### src/rtl/tanh_pkg.sv
// Shared fixed-point definitions for the tanh datapath.
// Q2.12 signed format: 14 bits total, 12 fractional bits.
// Imported by the tanh core, the clamp helper and the output FIFO.
package tanh_pkg;

  localparam int FX_W    = 14;
  localparam int FX_FRAC = 12;

  typedef logic signed [FX_W-1:0] fx_t;

  localparam fx_t FX_ONE     = 14'sh1000;  // +1.0
  localparam fx_t FX_NEG_ONE = 14'sh3000;  // -1.0

  // One FIFO entry: clamp flag plus the stored value.
  typedef struct packed {
    logic sat;
    fx_t  fx;
  } fx_entry_t;

endpackage

### src/rtl/tanh_sat.sv
// Combinational clamp of a Q2.12 value to the legal tanh range [-1.0, +1.0].
// Ports:
//   fx_in  - signed Q2.12 value to clamp
//   fx_out - clamped value (or fx_in unchanged when CLAMP_EN = 0)
//   sat    - high when fx_out differs from fx_in because of clamping
// Exactly +1.0 and -1.0 pass through without setting sat.
module tanh_sat
  import tanh_pkg::*;
#(
  parameter bit CLAMP_EN = 1'b1
) (
  input  fx_t  fx_in,
  output fx_t  fx_out,
  output logic sat
);

  always_comb begin
    fx_out = fx_in;
    sat    = 1'b0;
    if (CLAMP_EN) begin
      if (fx_in > FX_ONE) begin
        fx_out = FX_ONE;
        sat    = 1'b1;
      end else if (fx_in < FX_NEG_ONE) begin
        fx_out = FX_NEG_ONE;
        sat    = 1'b1;
      end
    end
  end

endmodule

### src/rtl/tanh_out_fifo.sv
// Elastic output stage behind the pipelined tanh core.
// Optionally clamps incoming Q2.12 results to [-1.0, +1.0] and buffers them
// in a DEPTH-entry FIFO. o_ready depends only on the registered occupancy, so
// downstream backpressure never reaches the core combinationally.
// Ports:
//   clk, rst         - clock, asynchronous active-high reset
//   i_fx, i_valid    - result from the core; o_ready back to the core
//   o_fx, o_sat      - head-of-FIFO value and its clamp flag
//   o_valid, i_ready - output handshake to the consumer
//   o_level          - current occupancy (0..DEPTH)
module tanh_out_fifo
  import tanh_pkg::*;
#(
  parameter int DEPTH    = 8,
  parameter bit CLAMP_EN = 1'b1
) (
  input  logic                       clk,
  input  logic                       rst,
  input  fx_t                        i_fx,
  input  logic                       i_valid,
  output logic                       o_ready,
  output fx_t                        o_fx,
  output logic                       o_sat,
  output logic                       o_valid,
  input  logic                       i_ready,
  output logic [$clog2(DEPTH+1)-1:0] o_level
);

  localparam int AW = $clog2(DEPTH);
  localparam int LW = $clog2(DEPTH + 1);

  fx_entry_t         mem [DEPTH];
  logic [AW-1:0]     wr_ptr;
  logic [AW-1:0]     rd_ptr;
  logic [LW-1:0]     level;
  fx_t               sat_fx;
  logic              sat_flag;
  logic              wr_en;
  logic              rd_en;

  tanh_sat #(
    .CLAMP_EN (CLAMP_EN)
  ) u_sat (
    .fx_in  (i_fx),
    .fx_out (sat_fx),
    .sat    (sat_flag)
  );

  assign o_ready = (level != LW'(DEPTH));
  assign o_valid = (level != '0);
  assign wr_en   = i_valid && o_ready;
  assign rd_en   = o_valid && i_ready;

  // Head is a plain read of registered storage; no bypass from the write side.
  assign o_fx    = mem[rd_ptr].fx;
  assign o_sat   = mem[rd_ptr].sat;
  assign o_level = level;

  // Storage is cleared on reset so the head reads as zero while empty.
  always_ff @(posedge clk or posedge rst) begin
    if (rst) begin
      for (int i = 0; i < DEPTH; i++) begin
        mem[i] <= '0;
      end
    end else if (wr_en) begin
      mem[wr_ptr] <= '{sat: sat_flag, fx: sat_fx};
    end
  end

  // Pointers are log2(DEPTH) wide, so increment wraps without compare.
  always_ff @(posedge clk or posedge rst) begin
    if (rst) begin
      wr_ptr <= '0;
      rd_ptr <= '0;
      level  <= '0;
    end else begin
      if (wr_en) begin
        wr_ptr <= wr_ptr + AW'(1);
      end
      if (rd_en) begin
        rd_ptr <= rd_ptr + AW'(1);
      end
      if (wr_en && !rd_en) begin
        level <= level + LW'(1);
      end else if (rd_en && !wr_en) begin
        level <= level - LW'(1);
      end
    end
  end

endmodule

### config.mk
export PLATFORM = ihp-sg13g2
export DESIGN_NAME = tanh_out_fifo
export DESIGN_NICKNAME = d
export VERILOG_FILES = /design/src/rtl/tanh_pkg.sv /design/src/rtl/tanh_sat.sv /design/src/rtl/tanh_out_fifo.sv
export SDC_FILE = /design/constraint.sdc
export NUM_CORES = 1
export LEC_CHECK = 0
export BUFFER_PORTS_ARGS = -buffer_cell sg13g2_buf_4
export CORE_ASPECT_RATIO = 0.75
export CORE_MARGIN = 30
export CORE_UTILIZATION = 55
export CTS_BUF_LIST = sg13g2_buf_4
export CTS_CLUSTER_SIZE = 4
export DETAILED_ROUTE_END_ITERATION = 8
export GPL_ROUTABILITY_DRIVEN = 0
export PLACE_DENSITY = 0.76
export SYNTH_ARGS = -nofsm -noshare
export SYNTH_HDL_FRONTEND = slang
export SYNTH_SLANG_ARGS = --single-unit
export TNS_END_PERCENT = 5
### constraint.sdc
create_clock -name clk -period 9.4 [get_ports clk]
set_clock_uncertainty 0.1 [all_clocks]
set_input_delay 1.88 -clock clk [delete_from_list [all_inputs] [get_ports clk]]
set_output_delay 1.88 -clock clk [all_outputs]
set_load 0.005 [all_outputs]
# Yosys cells after proc, flatten, opt, wreduce, memory -nomap -nowiden
# Index checks and enable logic that the tools add are counted.
# W data, S select, Z words.
# classes
magnitude_cmp	5
n_reduce_logical	9
eq_ne	1
add_sub_neg	4
mux	12
bitwise_logic	2
# op_table
operator	n
$bwmux W120	1
$bmux W15 S3	1
$demux W15 S3	1
$mux W15	3
$mux W14	2
$gt A14 B14 Y1 const B	1
$lt A14 B13 Y1 const B	1
$ge A4 B4 Y1 const B	2
$mux W4	2
$not A3 Y4	2
$add A3 B1 Y3 const B	2
$logic_and A1 B1 Y1	5
$add A4 B1 Y4 const B	1
$lt A4 B1 Y1 const B	1
$ne A4 B4 Y1 const B	1
$reduce_bool A4 Y1	1
$sub A4 B1 Y4 const B	1
$logic_not A1 Y1	2
$mux W1	2
$reduce_bool A2 Y1	1
# word_totals
output_inout_bits	21
inputBits	18
register_bits	130

# Longest topological paths before layout
# Gate-level depths: netlist (run 1).
# logic_depth
ltp_word	6
mapped_depth	8
mapped_depth_nobuf	4

# Hierarchy
# From an unflattened synthesis (run 1), not the netlist that was laid out.
# hier_totals
cells_unflattened	423
area_unflattened_um2	11383.5
# by_module_without_submodules
mod	cells_per_inst	instances	seq_area_each_um2	area_each_um2
tanh_out_fifo	401	1	6368.5	11169.4
tanh_sat	22	1	0.0	214.1

# Worst setup path after synthesis (run 1)
# No wires, ideal clock.
# synth_timing
kind	flip-flop to output port
from	reg rd_ptr[0]
to	out o_fx[0]
required_time_ns	7.420
n_path_buf	2
path_stages_with_launch	5
setup_slack_ns	6.528
arrival_ns	0.892
cell_sequence	dfrbpq_1 -> buf_2 -> buf_2 -> mux4_1 -> mux2_1
# synth_via
elab_chain_cells	4
# synth_lines
item	line_no	text
start, declared	tanh_out_fifo.sv:34	logic [AW-1:0] rd_ptr;
start signal, assigned	tanh_out_fifo.sv:81	rd_ptr <= rd_ptr + AW'(1);
$not A3 Y4 (not written as such)	tanh_out_fifo.sv:55	assign o_fx = mem[rd_ptr].fx;
$bmux W15 S3	tanh_out_fifo.sv:55	
$mux W15 (2 in series)	n/a	
end, declared	tanh_out_fifo.sv:22	output fx_t o_fx,
# Every way passes these cells. The select of a mux whose other input is x is not followed.

# Worst setup path after layout (run 1)
# layout_timing
from	reg rd_ptr[0]
to	out o_fx[9]
# The elaborated chain is that of the path after synthesis.

==> out/metrics.yaml, run 1 <==
floorplanning:
  taps: 0
  rows: 33
  dieArea_um2: 42370
  die_h_um: 185.9
  io_pins: 39
  die_w_um: 227.9
  initial_core_util: 0.5565
  core_um2: 20900
clock_tree:
  cts_sinks: 130
  hold_buffers: 0
  clkTransAtPathRegs_ns: 0.04
  postCtsSetupRepairBufs: 0
  cts_buffers: 49
  clock_latency_ns: 0.38
  cts_root_buffer: "buf_4"
  cts_tree: "done"
  cts_buffer_depth: 3
  cts_resized: 0
  htree_levels: 5
global_routing:
  antenna_found_initial: 0
  grt_max_degree: 17
  grt_pass1_vias: 4074
  overflow: 0
  grt_use_total: 0.06081
  grt_first_pass_wirelength_mm: 29.28
timing:
  setup_violations: 0
  fanout_violations: 1
  fin_crit_sh: 0.4179
  relSlewSlack: 0.6571
  slew_viol_final: 0
  tightest_slew_ns: 0.8598
  timing.setup.tns_ns: 0
  hold_violations: 0
  rsz0062_at_grt: "false"
  max_freq_mhz: 254.6
  worst_slack_ns: 5.472
  hold_ws_ns: 0.2166
  fin_crit_ns: 3.928
run:
  drv_cap: 0
placed_design:
  hpwlAfterDp_mm: 13.58
  place_ws_ns: 5.719
  portBuffers: 38
worst_hold_path:
  hold_depth: 1
  hold_path_class: "register to register"
  holdCritStartpoint: "mem[23]$_DFFE_PP0P_"
routing:
  wl_per_cell_um: 36.63
  drc_errors: 0
  ant_nets: 0
  firstDrtPassIters: 5
  via_count: 3635
  drtIter0Drc: 136
  viasPerCell: 7.058
  wl_mm: 18.86
critical_path:
  arrival_ns: 1.95
  crit_path_top_delay_cell: "buf_1"
  cpPeakStageDelay_ns: 0.43
  crit_fanout: 8
  worstReg2RegStart: "o_level[1]$_DFFE_PP0P_"
  crit_top_cell: "buf_1"
  reg2regPathDepth: 5
  critical_path_required_ns: 7.42
  cp.depth: 5
  worstPathCellList: "buf_1, buf_1, mux4_1, mux2_1, buf_4"
  startpoint: "rd_ptr[0]$_DFFE_PP0P_"
  end_kind: "output pin"
  cp_num_buf_inv: 3
  path_class: "register to output pin"
  path_delay_family: "buffers and inverters"
  crit_path_start_kind: "register"
power_and_ir_drop:
  leakagePower_nw: 620.4
  power.density_nw_per_um2: 175.1
  power.total_mw: 2.181
  ir_drop_mv: 1.148
layout:
  diodes: 0
  final-seq-area_um2: 6369
  multi_input_area_um2: 4407
  drive_gt1_frac: 0.2058
  area_growth_pct: 7.068
  nNetsFinal: 533
  num-fill-cells: 982
outcome:
  status: "finished with violations"
  violations: "max-fanout violations"
yosys:
  syn-num-nets: 442
  yosysSeqAreaShare: 0.5477
  syn_inst: 424
  syn_area_um2: 11630
  ys_ff_latch: 130
  yosysUniqueCellTypes: 32
  avgSynthCellArea_um2: 27.43
  yosys_warnings: 1
## cells in the final DEF, fill, tap and decap left out
master    count
buf_4        87
mux4_1       30
nand4_1       7
or2_1         1
buf_1        49
nor4_1        2
inv_1         9
nor3_1        2
mux2_2       10
a21oi_1       3
nand3_1       2
xnor2_1       7
nand2_2       2
xor2_1        2
nor2b_1       4
and2_1       13
or4_2         1
nor3_2        1
a22oi_1       1
nand2_1       4
a21o_2        1
o21ai_1       6
nor2_1        2
dfrbpq_1    130
mux2_1      127
or4_1         2
inv_2         1
a21oi_2       3
nand2b_1      6
## power breakdown
| group | internal, mW | switching (mW) |
|---|---|---|
| Combinational | 0.438 | 0.224 |
| Clock | 0.190 | 0.145 |
| Sequential | 1.09 | 0.0942 |
## path summary, 6_finish.rpt
path                                                to  slack (ns)
worst max-delay path                           o_fx[9]        5.47
worst min-delay path               mem[23]$_DFFE_PP0P_        0.22
worst max register to register     mem[95]$_DFFE_PP0P_        7.46
worst min register to register     mem[23]$_DFFE_PP0P_        0.22
max in group asynchronous          mem[44]$_DFFE_PP0P_        6.09
min in group asynchronous       o_level[3]$_DFFE_PP0P_        1.74
## cell families after synthesis
family,synth area share
AOI/OAI and AO/OA,0.01295
and+or+nand+nor,0.04119
xor gates and xnor gates,0.01123
DFF,0.5477
buffers and inverters,0.07333
muxes,0.3136
## registers in the layout, indices dropped and copies added (netlist names)
register,cells
mem,120
o_level,4
rd_ptr,3
wr_ptr,3
## synth_stat cells, drive strengths merged
library cell,n,share of area
nor4,2,0.0019
nor2,2,0.0012
nor3,3,0.0030
mux2,137,0.22
or4,3,0.0039
nand2,6,0.0044
nor2b,4,0.0031
o21ai,6,0.0047
inv,8,0.0039
mux4,30,0.098
buf,47,0.069
nand3,2,0.0016
a21oi,6,0.0061
a21o,1,0.0012
dfrbpq,130,0.55
a22oi,1,0.00093
nand2b,6,0.0047
and2,13,0.010
or2,1,0.00078
xor2,2,0.0025
nand4,7,0.0066
xnor2,7,0.0087
## through the flow
step           cells  instance area (µm²)  utilization
5_1_grt          515                12450       0.5958
6_report         515                12450       0.5958
2_1_floorplan    424                11630            -
4_1_cts          515                12450       0.5958
3_5_place_dp     464                11730       0.5613
3_3_place_gp     464                11730       0.5613
## layout make-up
type | instances | share of cell area
Timing Repair Buffer | 87 | 0.07287
Sequential cell | 130 | 0.5115
Clock inverter | 2 | 0.0008744
Inverter | 8 | 0.003643
Clock buffer | 49 | 0.05713
Multi-Input combinational cell | 239 | 0.3540
## routing by layer
metal   share of wire  track usage  wire length [µm]
Metal2           0.55       0.1536             10320
Metal3           0.45      0.09617              8409
Metal4         0.0071            0               134
Metal5              0            0                 0
## worst reg2reg max path: stages, from the launching register on
cell	delay, ns
dfrbpq_1	0.28
nor3_2	0.11
nand2_2	0.08
nand4_1	0.71
buf_1	0.35
mux2_1	0.19
(Power assumes the default switching activity.)
==> run 2: changes to the inputs <==
PLACE_DENSITY = 0.79   (was 0.76)
clock period = 3.2 ns   (was 9.4 ns; I/O delays follow)
==> run 2 against run 1 <==
  * The run still ends with max-fanout violations unresolved
  * Final cell count grew 0.78%
  * Die area is the same
  * First-iteration DRC count grew 30%
  * Critical path depth is the same
  * Wire length grew 3.4%
  * Clock power grew to 2.9 times the previous value
  * Setup slack lost 4.7 ns
  * Design area grew 0.23%
  * Flip-flop and latch count is the same
  * Combinational power grew to 2.9 times the previous value
  * Sequential share of layout area shrank 0.12 points
  * Global-route usage grew 0.33 points
  * Highest routed layer unchanged
==> out/metrics.yaml, run 2 (synthesis results as in run 1) <==
global_routing:
  grt_max_degree: 17  # unchanged
  overflow: 0  # unchanged
  grt_first_pass_wirelength_mm: 30.44  # +4.0%
  grt_use_total: 0.06407  # +0.003262
  grt_pass1_vias: 4238  # +4.0%
  antenna_found_initial: 0  # unchanged
power_and_ir_drop:
  internal-power_mw: 5.041  # +190%
  leakagePower_nw: 625.6  # +0.83%
  pwr-share-comb: 0.303  # about the same
  power.total_mw: 6.409  # +190%
  power.switching_mw: 1.367  # +190%
  pwr-share-seq: 0.543  # about the same
  ir_drop_mv: 4.241  # +270%
  power_frac_clock: 0.154  # about the same
  power.density_nw_per_um2: 513.5  # +190%
  swShare: 0.2133  # +0.0007060
layout:
  final-seq-area_um2: 6369  # unchanged
  top_register: "mem"
  nNetsFinal: 537  # +0.75%
  multi_input_area_um2: 4407  # unchanged
  finalNonFillerCells: 519  # +0.78%
  area_growth_pct: 7.317
  final_common_cell: "dfrbpq_1"
  finalInstanceArea_um2: 12480  # +0.23%
  num-fill-cells: 956  # -2.6%
  drive_gt1_frac: 0.2042  # -0.001586
  largest_reg_flops: 120  # unchanged
  most-common-layout-cells: "dfrbpq_1 (130), mux2_1 (127), buf_4 (87)"
  diodes: 0  # unchanged
timing:
  fanout_violations: 1  # unchanged
  fin_crit_ns: 2.477
  max_freq_mhz: 403.8
  fin_crit_sh: 0.7740
  rsz0062_at_grt: "false"
  timing.setup.tns_ns: 0  # unchanged
  relSlewSlack: 0.7274  # +0.07026
  hold_violations: 0  # unchanged
  setup_violations: 0  # unchanged
  slew_viol_final: 0  # unchanged
  tightest_slew_ns: 0.6836  # -0.1762 ns
floorplanning:
  io_pins: 39  # unchanged
  die_h_um: 185.9  # unchanged
  initial_core_util: 0.5565  # unchanged
  dieArea_um2: 42370  # unchanged
  core_um2: 20900  # unchanged
  rows: 33  # unchanged
  die_w_um: 227.9  # unchanged
  taps: 0  # unchanged
routing:
  drc_errors: 0  # unchanged
  wl_per_cell_um: 37.56  # +2.6%
  firstDrtPassIters: 4  # -1
  viasPerCell: 7.108  # +0.70%
  via_count: 3689  # +1.5%
  ant_nets: 0  # unchanged
  drtIter0Drc: 177  # +30%
  wl_mm: 19.50  # +3.4%
clock_tree:
  cts_buffer_depth: 3  # unchanged
  cts_root_buffer: "buf_4"
  cts_buffers: 49  # unchanged
  cts_resized: 0  # unchanged
  cts_sinks: 130  # unchanged
  postCtsSetupRepairBufs: 0  # unchanged
  clkTransAtPathRegs_ns: 0.04  # about the same
  hold_buffers: 0  # unchanged
  clock_latency_ns: 0.38  # about the same
  cts_tree: "done"
  htree_levels: 5  # unchanged
critical_path:
  end_kind: "output pin"
  path_class: "register to output pin"
  crit_fanout: 8  # unchanged
  crit_path_start_kind: "register"
  arrival_ns: 1.74  # -0.21 ns
  critical_path_required_ns: 2.46  # -4.96 ns
worst_hold_path:
  hold_path_class: "register to register"
placed_design:
  portBuffers: 38  # unchanged
  hpwlAfterDp_mm: 13.93  # +2.6%
  placed_cell_area_um2: 11760  # +0.25%
  dp_cells: 468  # +0.86%
run:
  drv_cap: 0  # unchanged
outcome:
  violations: "max-fanout violations"
  status: "finished with violations"
[run 2: worst paths after layout]
path	startpoint	endpoint	slack, ns	cells after the start
max	rd_ptr[0]$_DFFE_PP0P_	o_fx[0]	0.72	5
max in group asynchronous	rst	mem[95]$_DFFE_PP0P_	1.70	5
max reg2reg	o_level[1]$_DFFE_PP0P_	mem[107]$_DFFE_PP0P_	1.51	5
min	mem[22]$_DFFE_PP0P_	mem[22]$_DFFE_PP0P_	0.22	1
min in group asynchronous	rst	o_level[3]$_DFFE_PP0P_	0.49	2
min reg2reg	mem[22]$_DFFE_PP0P_	mem[22]$_DFFE_PP0P_	0.22	1
[run 2: power by group through the flow]
stage	registers, mW	logic [mW]	clock network, mW
5_1_grt	3.54	2.09	1.07
2_1_floorplan	3.39	1.61	0
3_3_place_gp	3.48	1.93	0
6_report	3.48	1.94	0.985
3_5_place_dp	3.51	1.96	0
4_1_cts	3.49	1.97	0.989
[run 2: stage by stage]
step,utilization,hold slack [ns],setup slack [ns]
5_1_grt,0.5972,0.2251,0.6153
2_1_floorplan,-,0.1921,0.02978
4_1_cts,0.5972,0.2204,0.7008
3_5_place_dp,0.5626,0.2094,1.072
6_report,0.5972,0.2162,0.7233
3_3_place_gp,0.5626,0.2082,1.093
[run 2: cell type report]
class,count,share of cell area
clock buffer,49,0.05699
clock inverter,2,0.0008723
inverter,8,0.003635
multi-input combinational,239,0.3532
sequential,130,0.5103
timing repair buffer,91,0.07502
[run 2: critical path: stages, from the launching register on]
cell,delay (ns)
dfrbpq_1,0.25
buf_1,0.28
buf_1,0.31
mux4_1,0.29
mux2_1,0.12
buf_4,0.08
[run 2: per-layer routing]
| metal | vias to the layer above | GRT usage | wire length, µm |
|---|---|---|---|
| Metal2 | 1784 | 0.1553 | 10200 |
| Metal4 | 0 | 0.0008403 | 321 |
| Metal5 | - | 0 | 0 |
| Metal3 | 49 | 0.1057 | 8969 |
| Metal1 | 1856 | - | - |
==> run 3: changes to the inputs <==
PLACE_DENSITY = 0.76   (was 0.79)
clock period = 2.32 ns   (was 3.2 ns; I/O delays follow)
==> run 3 against run 2 <==
  * Combinational power is 39% higher
  * Wire length shrank 2.5%
  * Register-to-register slack worse by 0.74 ns
  * Global-route usage decreased by 0.25 points
  * Largest cell class unchanged
  * The flow still finishes with violations (max-fanout violations)
  * Worst hold slack better by 0.00062 ns
==> out/metrics.yaml, run 3 (synthesis results as in run 1) <==
routing:
  dr_wl_metal3_mm: 8.811  # -1.8%
  wl_metal4_um: 129  # -60%
  top_layer_used: "Metal5"
  wl_mm: 19.01  # -2.5%
  ant_nets: 0  # unchanged
  viasPerCell: 7.093  # -0.21%
  drtIter0Drc: 135  # -24%
  firstDrtPassIters: 4  # unchanged
  drc_errors: 0  # unchanged
  wl_per_cell_um: 36.15  # -3.8%
  wl_metal2_mm: 10.07  # -1.3%
  via_count: 3731  # +1.1%
timing:
  max_freq_mhz: 469.0
  worst_slack_ns: 0.1878  # -0.5356 ns
  tightest_slew_ns: 0.5417  # -0.1419 ns
  fin_crit_ns: 2.132
  setup_violations: 0  # unchanged
  timing.setup.tns_ns: 0  # unchanged
  hold_violations: 0  # unchanged
  hold_ws_ns: 0.2168  # +0.0006170 ns
  relSlewSlack: 0.7840  # +0.05660
  slew_viol_final: 0  # unchanged
  rsz0062_at_grt: "false"
  fanout_violations: 1  # unchanged
  fin_crit_sh: 0.9191
placed_design:
  hpwlAfterDp_mm: 13.91  # -0.15%
  dp_cells: 475  # +1.5%
  placed_cell_area_um2: 11840  # +0.71%
  place_ws_ns: 0.5352  # -0.5369 ns
  portBuffers: 38  # unchanged
worst_hold_path:
  hold_depth: 1  # unchanged
  hold_path_class: "register to register"
  holdCritStartpoint: "mem[24]$_DFFE_PP0P_"
  hold_end: "mem[24]$_DFFE_PP0P_"
global_routing:
  grt_pass1_vias: 4206  # -0.76%
  overflow: 0  # unchanged
  grt_first_pass_wirelength_mm: 29.64  # -2.6%
  antenna_found_initial: 0  # unchanged
  grt_max_degree: 17  # unchanged
  grt_use_total: 0.06161  # -0.002458
clock_tree:
  clock_latency_ns: 0.38  # about the same
  cts_buffer_depth: 3  # unchanged
  clkTransAtPathRegs_ns: 0.04  # about the same
  postCtsSetupRepairBufs: 0  # unchanged
  hold_buffers: 0  # unchanged
  cts_resized: 0  # unchanged
  cts_tree: "done"
  cts_buffers: 49  # unchanged
  cts_sinks: 130  # unchanged
  htree_levels: 5  # unchanged
  cts_root_buffer: "buf_4"
critical_path:
  end_kind: "output pin"
  rrSetupSlack_ns: 0.77  # -0.74 ns
  crit_fanout: 8  # unchanged
  r2r_end: "mem[109]$_DFFE_PP0P_"
  reg2regPathDepth: 5  # unchanged
  crit_path_start_kind: "register"
  critical_path_required_ns: 1.76  # -0.70 ns
  crit_path_top_delay_cell: "buf_1"
  arrival_ns: 1.57  # -0.17 ns
  worstPathCellList: "buf_1, mux4_1, mux2_1, buf_4"
  cpPeakStageDelay_ns: 0.38  # +0.07 ns
  worstReg2RegStart: "o_level[1]$_DFFE_PP0P_"
  path_class: "register to output pin"
outcome:
  status: "finished with violations"
  violations: "max-fanout violations"
power_and_ir_drop:
  leakagePower_nw: 616.8  # -1.4%
  ir_drop_mv: 10.42  # +150%
  power.density_nw_per_um2: 705.5  # +37%
  power.total_mw: 8.863  # +38%
layout:
  drive_gt1_frac: 0.2148  # +0.01059
  final_util: 0.6012  # +0.003994
  finalInstanceArea_um2: 12560  # +0.67%
  nNetsFinal: 544  # +1.3%
  final_common_cell: "dfrbpq_1"
  diodes: 0  # unchanged
  largest_reg_flops: 120  # unchanged
  most-common-layout-cells: "dfrbpq_1 (130), mux2_1 (127), buf_4 (88)"
  top_register: "mem"
  area_growth_pct: 8.036
  finalNonFillerCells: 526  # +1.3%
floorplanning:
  dieArea_um2: 42370  # unchanged
  taps: 0  # unchanged
  io_pins: 39  # unchanged
  die_w_um: 227.9  # unchanged
  core_um2: 20900  # unchanged
  rows: 33  # unchanged
  initial_core_util: 0.5565  # unchanged
  die_h_um: 185.9  # unchanged
run:
  drv_cap: 0  # unchanged
run 3: worst max-delay path by stage:
stage	start	end	slack [ns]	cells after the start
6_report	rd_ptr[0]$_DFFE_PP0P_	o_fx[4]	0.19	4
4_1_cts	rd_ptr[0]$_DFFE_PP0P_	o_fx[4]	0.18	4
5_1_grt	rd_ptr[0]$_DFFE_PP0P_	o_fx[4]	0.08	4
3_3_place_gp	i_valid	mem[116]$_DFFE_PP0P_	0.55	5
2_1_floorplan	rst	mem[0]$_DFFE_PP0P_	0.41	1
3_5_place_dp	i_valid	mem[109]$_DFFE_PP0P_	0.54	5
run 3: cell type report:
cell class,count,area [µm²]
repair buffers,98,1018
inverters,8,47.17
multi-input cells,239,4407
fillers,970,8334
flip-flops and latches,130,6369
clock inverters,2,10.89
clock buffers,49,711.2
run 3: report_power, final:
part,switching (mW),total [mW],internal (mW)
logic,0.910,2.70,1.79
clock network,0.592,1.36,0.771
registers,0.392,4.80,4.41
total,1.89,8.86,6.97
run 3: routing by layer:
metal | GRT usage | up-vias
Metal2 | 0.1464 | 1824
Metal3 | 0.1045 | 30
Metal1 | - | 1874
Metal4 | 0 | 3
Metal5 | 0 | -
run 3: worst max-delay path, delay by kind of cell (launching register included):
kind,cells,cell delay [ns]
buffers and inverters,2,0.46
multiplexers,2,0.46
flip-flops,1,0.27
